## src/rtl/serial_adder.sv

```systemverilog
// Bit-serial LSB-first adder around one full_adder cell; optional signed overflow via SERIAL_ADDER_OVF_EN.
// Latency: operands accepted at edge N give out_valid after edge N+WIDTH; one add per WIDTH+2 cycles.
// Backpressure: in_ready only in IDLE; the result is held in DONE until out_ready, with no timeout.

module full_adder (
  input  logic a,
  input  logic b,
  input  logic c,
  output logic sum,
  output logic carry
);
  assign sum   = a ^ b ^ c;
  assign carry = (a & b) | (c & (a ^ b));
endmodule

module serial_adder #(
  parameter int WIDTH = 8
) (
  input  logic             clk,
  input  logic             rst_n,
  input  logic             in_valid,
  output logic             in_ready,
  input  logic [WIDTH-1:0] a,
  input  logic [WIDTH-1:0] b,
  input  logic             cin,
  output logic             out_valid,
  input  logic             out_ready,
  output logic [WIDTH-1:0] sum,
  output logic             cout,
`ifdef SERIAL_ADDER_OVF_EN
  output logic             ovf,
`endif
  output logic             busy
);
  localparam int CNT_W = $clog2(WIDTH + 1);
  localparam logic [CNT_W-1:0] LAST = CNT_W'(WIDTH - 1);

  typedef enum logic [1:0] {S_IDLE, S_RUN, S_DONE} state_t;

  state_t             state_q, state_d;
  logic [WIDTH-1:0]   a_sh_q, a_sh_d;
  logic [WIDTH-1:0]   b_sh_q, b_sh_d;
  logic [WIDTH-1:0]   res_q, res_d;
  logic [WIDTH-1:0]   sum_q, sum_d;
  logic               carry_q, carry_d;
  logic               cout_q, cout_d;
  logic [CNT_W-1:0]   cnt_q, cnt_d;
  logic               fa_sum, fa_carry;
`ifdef SERIAL_ADDER_OVF_EN
  logic               ovf_q, ovf_d;
`endif

  full_adder u_fa (
    .a     (a_sh_q[0]),
    .b     (b_sh_q[0]),
    .c     (carry_q),
    .sum   (fa_sum),
    .carry (fa_carry)
  );

  always_comb begin
    state_d = state_q;
    a_sh_d  = a_sh_q;
    b_sh_d  = b_sh_q;
    res_d   = res_q;
    sum_d   = sum_q;
    carry_d = carry_q;
    cout_d  = cout_q;
    cnt_d   = cnt_q;
`ifdef SERIAL_ADDER_OVF_EN
    ovf_d   = ovf_q;
`endif
    case (state_q)
      S_IDLE: begin
        if (in_valid) begin
          a_sh_d  = a;
          b_sh_d  = b;
          carry_d = cin;
          cnt_d   = '0;
          state_d = S_RUN;
        end
      end
      S_RUN: begin
        a_sh_d  = a_sh_q >> 1;
        b_sh_d  = b_sh_q >> 1;
        res_d   = (res_q >> 1) | (WIDTH'(fa_sum) << (WIDTH - 1));
        carry_d = fa_carry;
        cnt_d   = cnt_q + CNT_W'(1);
        if (cnt_q == LAST) begin
          // Result registers are separate from res so sum/cout stay put during the next RUN.
          sum_d   = res_d;
          cout_d  = fa_carry;
`ifdef SERIAL_ADDER_OVF_EN
          ovf_d   = carry_q ^ fa_carry;
`endif
          state_d = S_DONE;
        end
      end
      S_DONE: begin
        if (out_ready) state_d = S_IDLE;
      end
      default: state_d = S_IDLE;
    endcase
  end

  always_ff @(posedge clk or negedge rst_n) begin
    if (!rst_n) begin
      state_q <= S_IDLE;
      a_sh_q  <= '0;
      b_sh_q  <= '0;
      res_q   <= '0;
      sum_q   <= '0;
      carry_q <= 1'b0;
      cout_q  <= 1'b0;
      cnt_q   <= '0;
`ifdef SERIAL_ADDER_OVF_EN
      ovf_q   <= 1'b0;
`endif
    end else begin
      state_q <= state_d;
      a_sh_q  <= a_sh_d;
      b_sh_q  <= b_sh_d;
      res_q   <= res_d;
      sum_q   <= sum_d;
      carry_q <= carry_d;
      cout_q  <= cout_d;
      cnt_q   <= cnt_d;
`ifdef SERIAL_ADDER_OVF_EN
      ovf_q   <= ovf_d;
`endif
    end
  end

  assign in_ready  = (state_q == S_IDLE);
  assign busy      = (state_q == S_RUN);
  assign out_valid = (state_q == S_DONE);
  assign sum       = sum_q;
  assign cout      = cout_q;
`ifdef SERIAL_ADDER_OVF_EN
  assign ovf       = ovf_q;
`endif

endmodule
```

## config.mk

```make
export PLATFORM = ihp-sg13g2
export DESIGN_NAME = serial_adder
export DESIGN_NICKNAME = d
export VERILOG_FILES = /design/src/rtl/serial_adder.sv
export SDC_FILE = /design/constraint.sdc
export NUM_CORES = 1
export LEC_CHECK = 0
export BUFFER_PORTS_ARGS = -buffer_cell sg13g2_buf_4
export CAP_MARGIN = 20
export CORE_MARGIN = 25
export CORE_UTILIZATION = 41
export CTS_BUF_LIST = sg13g2_buf_16
export DETAILED_ROUTE_END_ITERATION = 10
export GPL_TIMING_DRIVEN = 0
export SLEW_MARGIN = 15
export SYNTH_ARGS = -nofsm -noshare
export SYNTH_HDL_FRONTEND = slang
export SYNTH_SLANG_ARGS = --single-unit
```

## constraint.sdc

```tcl
create_clock -name clk -period 1 [get_ports clk]
set_clock_uncertainty 0.05 [all_clocks]
set_input_delay 0.1 -clock clk [delete_from_list [all_inputs] [get_ports clk]]
set_output_delay 0.1 -clock clk [all_outputs]
set_load 0.01 [all_outputs]
```

==> results of run 1 <==
-- cell usage in the layout, fill, tap and decap left out --
cell,synthesis,final
buf_16,1,13
inv_1,4,5
nor2_1,4,4
nor3_1,1,1
a21o_1,1,1
buf_4,2,33
buf_2,0,1
nand2b_2,1,1
nor2b_2,0,1
nand2_1,3,3
nand3b_1,1,1
inv_4,0,1
a221oi_1,1,1
nor2_2,1,1
dfrbpq_2,0,5
buf_1,1,22
mux2_1,46,46
o21ai_1,7,7
nand2b_1,3,3
dfrbpq_1,39,34
a21oi_1,1,1
xnor2_1,2,2
a22oi_1,2,2
nor4_1,1,1
or2_1,2,2
nand3_1,2,2
nor2b_1,4,3
nor3_2,1,1
buf_8,3,7
-- layout make-up --
cell class                 instances  area [um^2]  share of cell area [%]
timing repair buffer              62          871                    19.0
buffer                             5          123                    2.70
clock buffer                       9          408                    8.93
clock inverter                     1         5.44                   0.119
inverter                           5         32.7                   0.714
sequential                        39         1920                    42.0
multi-input combinational         84         1210                    26.5
-- critical path: stages (launching register included) --
cell	delay (ns)
dfrbpq_2	0.18
nand2b_2	0.14
nor3_2	0.15
buf_8	0.12
buf_2	0.08
mux2_1	0.15
-- state kept, by name, indices dropped and copies added, names as in the netlist --
| name | cells |
|---|---|
| sum | 8 |
| cout | 1 |
| res_q | 7 |
| carry_q | 1 |
| b_sh_q | 8 |
| state_q | 2 |
| cnt_q | 4 |
| a_sh_q | 8 |
-- through the flow --
step	cell area [um^2]	worst slack (ns)	setup TNS [ns]	total power [mW]
2_1_floorplan	3300	0.0885	0	4.74
3_3_place_gp	3770	-0.0130	-0.0926	5.25
3_5_place_dp	3850	-0.473	-10.71	5.36
4_1_cts	4630	-0.0310	-0.173	7.67
5_1_grt	4570	-0.0300	-0.236	7.88
6_report	4570	0.00698	0	7.53
-- cell families (layout without fill, tap and decap cells) --
kind of cell           after synthesis  count (layout)  synth area share [%]
AO/OA/AOI/OAI                       12              12                  3.68
XOR/XNOR                             2               2                 0.879
buffers and inverters               12              82                  5.49
flip-flops                          39              39                  57.9
multiplexers                        46              46                  25.3
AND/OR/NAND/NOR                     24              24                  6.81
-- power by group --
part | total (mW) | switching, mW | internal, mW
clock network | 1.81 | 0.499 | 1.31
logic | 2.30 | 0.731 | 1.57
registers | 3.43 | 0.300 | 3.13
total | 7.53 | 1.53 | 6.00
-- synth_stat cells, types with 2 or more instances --
| cell | count |
|---|---|
| or2_1 | 2 |
| dfrbpq_1 | 39 |
| nand2b_1 | 3 |
| buf_8 | 3 |
| o21ai_1 | 7 |
| nand3_1 | 2 |
| inv_1 | 4 |
| xnor2_1 | 2 |
| a22oi_1 | 2 |
| nor2_1 | 4 |
| nand2_1 | 3 |
| buf_4 | 2 |
| mux2_1 | 46 |
| nor2b_1 | 4 |
-- routing by layer --
metal / up-vias / GRT usage (%) / wire (um)
Metal1: 644 / - / -
Metal2: 536 / 11.5 / 3440
Metal4: 0 / 0 / 50
Metal3: 10 / 6.80 / 2540
Metal5: - / 0 / 0
-- what timing repair did --
| item | 4_1_cts | 5_1_grt |
|---|---|---|
| resized for setup | 31 | 3 |
| setup endpoints to repair | 35 | 26 |
| pin swaps | 3 | 2 |
| setup buffers | 16 | 5 |
-- worst min-delay path by stage --
| stage | endpoint | slack, ns | cells after the start |
|---|---|---|---|
| 6_report | sum[0] | 0.07 | 1 |
| 5_1_grt | sum[0] | 0.06 | 1 |
| 4_1_cts | sum[0] | 0.06 | 1 |
| 3_5_place_dp | sum[0] | 0.23 | 1 |
| 3_3_place_gp | a_sh_q[7] | 0.24 | 2 |
| 2_1_floorplan | a_sh_q[0] | 0.15 | 0 |
==> impl_metrics.ini, run 1 <==
[outcome]
status = finished clean

[sta]
hold_slack_ns = 0.0721
relSlewSlack_pct = 91.1
finalHoldViolCount = 0
fmax_ghz = 1.01
rsz0062_at_grt = true
drv_fanout = 0
min_period_ns = 0.993
worst_slew_pin_slew_ns = 0.224
slew_viol_final = 0
period_share_pct = 99.3
setup_viol = 0

[clocking]
cts_made_buffers = 9
cts_buffer_depth = 2
cts-hold-fix-buffers = 0
cts.clk_slew.worst_paths_ns = 0.02
cts_tree = done
clk_latency_ns = 0.16
cts.sinks = 39
cts_max_level = 3
clockRootBuffer = buf_16

[logic_synthesis]
synth-seq-cells = 39
yosysSeqAreaShare_pct = 57.9
synth.yosys.warnings = 1
synthCells = 135
synth_top_cell_by_area = dfrbpq_1
ys_types = 26
netlist_area_um2 = 3300
ys_top_cells_by_area = dfrbpq_1 (58%), mux2_1 (25%), buf_8 (2.1%)
ys.flop_type = dfrbpq_1
syn-num-nets = 156
syn_area_per_cell_um2 = 24.5
synth_top_area_share_pct = 57.9

[critical_path]
rrSetupSlack_ns = 0.007
critPathRequiredTime_ns = 0.99
path_max_fanout = 4
path_class = register to register
rr_endpoint = sum[2]
cp.arrival_ns = 0.98
r2r_cells = 5
r2r_start = state_q[1]
critPathLaunchType = register
cp-endpoint = sum[2]
critPathLaunch = state_q[1]
crit_path_end_kind = register

[floorplan]
rows = 23
coreArea_um2 = 7760
start_util_pct = 42.5
die_h_um = 140
die_area_um2 = 19500
num_io_pins = 33
tap_cells = 0
die_x_um = 140

[power]
vdd_drop_max_v = 0.00936
p_leak_nw = 246
p_per_area_nw_per_um2 = 1650

[placed_design]
dp_cells = 179
gp_congestion = 0.514
dp_hpwl_mm = 4.37
io_buffer_count = 32

[final_layout]
drive_gt1_share_pct = 31.2
diodes = 0
layout.cells.non_filler = 205
synthToLayoutAreaGrowth_pct = 38.5
fill_cells = 388
nNetsFinal = 227
fin_util_pct = 58.9

[detailed_routing]
vias = 1190
drtIter0Drc = 38
wirelength_mm = 6.02
antenna_left = 0
drt-pass1-iter-count = 4
drc = 0
wl_per_cell_um = 29.4
viasPerCell = 5.80

[worst_hold_path]
hold_path.class = input port to asynchronous set/reset pin

[grt]
grt_antenna_before_repair = 0
grt_max_degree = 9
overflow = 0
grt_pass1_wl_mm = 9.20
track_usage_pct = 4.43
grt_pass1_vias = 1287

[run]
maxCapViolations = 0
Note: power is estimated with default switching activity, not from simulation.
==> run 2: changes to the inputs <==
--- a/config.mk
+++ b/config.mk
@@ -5,14 +5,17 @@
 export SDC_FILE = /design/constraint.sdc
 export NUM_CORES = 1
 export LEC_CHECK = 0
+export ABC_AREA = 1
 export BUFFER_PORTS_ARGS = -buffer_cell sg13g2_buf_4
 export CAP_MARGIN = 20
 export CORE_MARGIN = 25
 export CORE_UTILIZATION = 41
 export CTS_BUF_LIST = sg13g2_buf_16
+export CTS_CLUSTER_SIZE = 4
 export DETAILED_ROUTE_END_ITERATION = 10
 export GPL_TIMING_DRIVEN = 0
 export SLEW_MARGIN = 15
 export SYNTH_ARGS = -nofsm -noshare
 export SYNTH_HDL_FRONTEND = slang
 export SYNTH_SLANG_ARGS = --single-unit
+export TNS_END_PERCENT = 1
==> impl_metrics.ini, run 2 <==
[run]
maxCapViolations = 0

[floorplan]
tap_cells = 0
coreArea_um2 = 7640
rows = 23
start_util_pct = 42.2
die_h_um = 139
die_area_um2 = 19200
num_io_pins = 33
die_x_um = 139

[sta]
slew_viol_final = 0
worst_slew_pin_slew_ns = 0.237
fmax_ghz = 1.05
setup-tns-final_ns = 0
relSlewSlack_pct = 90.6
min_period_ns = 0.955
setup_viol = 0
setup_ws_ns = 0.0451
rsz0062_at_grt = true
finalHoldViolCount = 0
hold_slack_ns = 0.0695
drv_fanout = 0
period_share_pct = 95.5

[power]
p_per_area_nw_per_um2 = 1630
p_leak_nw = 236
vdd_drop_max_v = 0.0158
power_mw = 7.20

[logic_synthesis]
synth_top_area_share_pct = 59.3
yosysSeqAreaShare_pct = 59.3
synth_top_cell_by_area = dfrbpq_1
ys.flop_type = dfrbpq_1
netlist_area_um2 = 3220
synth_most_common_cell = nand2_1
syn_area_per_cell_um2 = 15.9
ys_top_cells_by_area = dfrbpq_1 (59%), nand2_1 (14%), a21oi_1 (8.7%)
syn-num-nets = 224
synthCells = 203
synth-seq-cells = 39
ys_types = 18
synth.yosys.warnings = 1
synth_common_cells = nand2_1 (62), dfrbpq_1 (39), a21oi_1 (31)

[final_layout]
fin_util_pct = 57.8
drive_gt1_share_pct = 25.1
fill_cells = 420
synthToLayoutAreaGrowth_pct = 36.8
layout.cells.non_filler = 271
final_cell_mix = nand2_1 (62), buf_4 (36), dfrbpq_1 (36), a21oi_1 (31)
layout_commonest_cell = nand2_1
nNetsFinal = 293
diodes = 0
final_cell_area_um2 = 4410

[clocking]
cts_made_buffers = 9
cts.clk_slew.worst_paths_ns = 0.02
clockRootBuffer = buf_16
cts_max_level = 3
clk_latency_ns = 0.16
cts_buffer_depth = 2
cts_tree = done
cts.sinks = 39
cts-hold-fix-buffers = 0

[grt]
track_usage_pct = 4.59
grt_pass1_wl_mm = 9.72
grt_pass1_vias = 1544
grt_antenna_before_repair = 0
overflow = 0
grt_max_degree = 9

[worst_hold_path]
hold_path.class = input port to register
hold_start = a[7]

[critical_path]
crit_path_end_kind = register
critPathRequiredTime_ns = 0.99
critPathLaunch = cnt_q[0]
r2r_start = cnt_q[0]
path_max_fanout = 8
cp.arrival_ns = 0.94
path_class = register to register
critPathLaunchType = register

[detailed_routing]
viasPerCell = 5.44
drc = 0
drt-pass1-iter-count = 4
antenna_left = 0
drtIter0Drc = 81
wl_per_cell_um = 22.6
vias = 1474
wirelength_mm = 6.13

[placed_design]
post-place-ws_ns = -0.111
io_buffer_count = 32
dp_hpwl_mm = 4.69
gp_congestion = 0.475
dp_cells = 251
place_area_um2 = 3800

[outcome]
status = finished clean
==> run 2: cell count changes after synthesis, sizes merged, moves of 3 or more <==
cell and change:
o21ai +4, mux2 -46, nor2 +16, nand2 +61, a21oi +30, nand3 +6
nor2b -3, inv +9
==> run 2: where the power goes <==
part           internal (mW)  switching (mW)
clock                   1.31           0.487
sequential              3.13           0.266
combinational          0.979            1.02
total                   5.42            1.77
==> run 2: layout make-up <==
class	count	area (um^2)	share of cell area, %
Inverter	14	78.0	1.77
Timing Repair Buffer	58	758	17.2
Clock buffer	9	408	9.26
Buffer	9	85.3	1.93
Multi-Input combinational cell	141	1160	26.3
Sequential cell	39	1920	43.4
Clock inverter	1	5.44	0.123
==> run 2: routing by layer <==
metal	GRT usage [%]	vias up	wire, um
Metal1	-	822	-
Metal2	11.9	632	3540
Metal3	6.99	20	2470
Metal4	0	0	116
Metal5	0	-	0
==> run 2: final timing paths <==
path                             end  slack, ns  cells after the start
min in group asynchronous     sum[4]       0.36                      3
hold / removal             a_sh_q[7]       0.07                      3
setup / recovery              sum[7]       0.05                      8
max in group asynchronous  a_sh_q[4]       0.15                      4
hold reg to reg               sum[5]       0.23                      2
setup reg to reg              sum[7]       0.05                      8
==> run 2: what timing repair did <==
action,CTS,global route
hold endpoints to repair,0,0
resized for setup,9,19
setup buffers,4,6
endpoints found under the setup margin,30,33
pin swaps,3,6
==> run 2: critical path, cell delays in order, from the launching register on <==
cell	delay, ns
dfrbpq_2	0.19
nand3_1	0.10
buf_1	0.09
nor2_2	0.08
nand2_2	0.06
buf_4	0.09
buf_8	0.08
nand2_1	0.03
nand2_1	0.05
==> run 2: logic make-up (layout without fill, tap and decap cells) <==
kind of cell,after synthesis,in the layout,synth area share [%]
compound gates,42,42,11.8
xor+xnor,1,1,0.450
buf+inv,23,91,5.01
flops,39,39,59.3
simple gates,98,98,23.5
==> run 3: changes to the inputs <==
--- a/config.mk
+++ b/config.mk
@@ -17,5 +17,6 @@
 export SLEW_MARGIN = 15
 export SYNTH_ARGS = -nofsm -noshare
 export SYNTH_HDL_FRONTEND = slang
+export SYNTH_HIERARCHICAL = 1
 export SYNTH_SLANG_ARGS = --single-unit
 export TNS_END_PERCENT = 1
==> impl_metrics.ini, run 3 <==
[final_layout]
nNetsFinal = 307
drive_gt1_share_pct = 29.1
final_cell_mix = nand2_1 (57), buf_4 (38), dfrbpq_1 (37), nor2_1 (20)
layout_commonest_cell = nand2_1
diodes = 0
synthToLayoutAreaGrowth_pct = 39.4
final_cell_area_um2 = 4750
fin_util_pct = 60.2
layout.cells.non_filler = 285

[critical_path]
critPathRequiredTime_ns = 0.99
cp_cell_sequence = inv_4 -> nand2_2 -> buf_16 -> inv_8 -> nand3_1 -> buf_4 -> buf_16 -> nand2_1 -> nand2_1
critPathLaunchType = register
crit_path_end_kind = register
cp.arrival_ns = 0.99
rr_endpoint = sum[0]
path_class = register to register
r2r_start = state_q[1]
path_max_fanout = 8
critPathSlowestCell = dfrbpq_2
r2r_cells = 9
critPathMaxStageDelay_ns = 0.19
rrSetupSlack_ns = 0.006

[worst_hold_path]
min_path_cells = 3
hold_start = b[7]
holdPathEnd = b_sh_q[7]
hold_path.class = input port to register

[placed_design]
dp_cells = 264
gp_congestion = 0.477
io_buffer_count = 32
place_area_um2 = 4000
dp_hpwl_mm = 4.83
post-place-ws_ns = -0.289

[clocking]
cts.clk_slew.worst_paths_ns = 0.02
cts_made_buffers = 9
clockRootBuffer = buf_16
cts_tree = done
cts-hold-fix-buffers = 0
cts_buffer_depth = 2
cts.sinks = 39
clk_latency_ns = 0.16
cts_max_level = 3

[logic_synthesis]
synth_top_area_share_pct = 56.1
syn_area_per_cell_um2 = 15.8
netlist_area_um2 = 3410
synth_most_common_cell = nand2_1
synth_comb_area_leader = simple AND/OR/NAND/NOR gates
synth-simple-area-share_pct = 32.2
synthMuxAreaShare_pct = 0.532
ys_top_cells_by_area = dfrbpq_1 (56%), nand2_1 (14%), nand3b_1 (4.8%)
ys_types = 19
synth_common_cells = nand2_1 (65), dfrbpq_1 (39), nor2_1 (22)
synth-seq-cells = 39
yosysSeqAreaShare_pct = 56.1
ys.flop_type = dfrbpq_1
synth.yosys.warnings = 4
synth-xor-area-share_pct = 0.426
synth_compound_area_share_pct = 4.42
synthCells = 215
syn-num-nets = 236
synth_top_cell_by_area = dfrbpq_1

[sta]
drv_fanout = 0
min_period_ns = 0.994
period_share_pct = 99.4
finalHoldViolCount = 0
rsz0062_at_grt = true
slew_viol_final = 0
setup_viol = 0
fmax_ghz = 1.01
worst_slew_pin_slew_ns = 0.234
relSlewSlack_pct = 90.7
setup_ws_ns = 0.00595
hold_slack_ns = 0.0630

[detailed_routing]
wirelength_mm = 6.58
vias = 1553
antenna_left = 0
drtIter0Drc = 52
drc = 0
wl_per_cell_um = 23.1
drt-pass1-iter-count = 4
viasPerCell = 5.45

[floorplan]
tap_cells = 0
start_util_pct = 43.2
num_io_pins = 33
coreArea_um2 = 7890
die_area_um2 = 19900
die_h_um = 141
rows = 23
die_x_um = 141

[power]
vdd_drop_max_v = 0.0378
p_leak_nw = 239
p_per_area_nw_per_um2 = 1670

[grt]
track_usage_pct = 4.68
grt_pass1_vias = 1576
overflow = 0
grt_pass1_wl_mm = 10.0
grt_antenna_before_repair = 0
grt_max_degree = 9

[outcome]
status = finished clean

[run]
maxCapViolations = 0
[run 3: cell count changes after synthesis, sizes merged]
| cell | before | now |
|---|---|---|
| o21ai | 11 | 9 |
| a21oi | 31 | 7 |
| nand2 | 64 | 67 |
| inv | 14 | 16 |
| mux2 | 0 | 1 |
| buf | 9 | 10 |
| nand2b | 2 | 15 |
| nor2 | 21 | 22 |
| nand3 | 8 | 14 |
| nand3b | 1 | 13 |
| nor2b | 1 | 0 |
[run 3: critical path: cells and delay by family, from the launching register on]
kind	cells	cell delay, ns
AND/OR/NAND/NOR	4	0.26
buffers and inverters	5	0.36
flip-flops	1	0.19
[run 3: cells by family after synthesis]
logic type      after synthesis
simple gates                132
flops                        39
buf+inv                      26
compound gates               16
xor+xnor                      1
mux                           1
[run 3: cell type report]
type,count,area (um^2)
clock buffers,9,408
clock inverters,1,5.44
repair buffers,61,884
plain buffers,9,112
fillers,410,3140
multi-input cells,150,1320
flip-flops and latches,39,1910
inverters,16,107
[run 3: worst max path at each step]
stage / startpoint / to / slack (ns) / cells after the start
floorplan: state_q[1] / res_q[7] / 0.17 / 5
global placement: state_q[0] / a_sh_q[2] / 0.05 / 5
detailed placement: state_q[1] / a_sh_q[5] / -0.29 / 9
CTS: state_q[1] / sum[6] / -0.009 / 10
global route: state_q[0] / sum[4] / -0.04 / 8
finish: state_q[1] / sum[0] / 0.006 / 9
[run 3: power breakdown]
group | switching, mW | internal (mW) | total (mW)
clock | 0.494 | 1.31 | 1.80
sequential | 0.262 | 3.16 | 3.43
combinational | 1.27 | 1.45 | 2.72
[run 3: metal layers]
layer | track usage [%] | wire length [um] | up-vias
Metal2 | 11.9 | 3760 | 688
Metal5 | 0 | 0 | -
Metal4 | 0 | 60 | 0
Metal3 | 7.39 | 2760 | 13
Metal1 | - | - | 852
[run 3: timing repair]
action,4_1_cts,5_1_grt
pin swaps,1,3
resized for setup,24,24
endpoints found under the setup margin,35,29
setup buffers,0,12
[run 3: metrics by stage]
stage	setup TNS [ns]	power, mW
3_5_place_dp	-9.60	5.58
5_1_grt	-0.338	8.42
6_report	0	7.95
4_1_cts	-0.0216	7.69
2_1_floorplan	0	4.78
3_3_place_gp	0	5.45
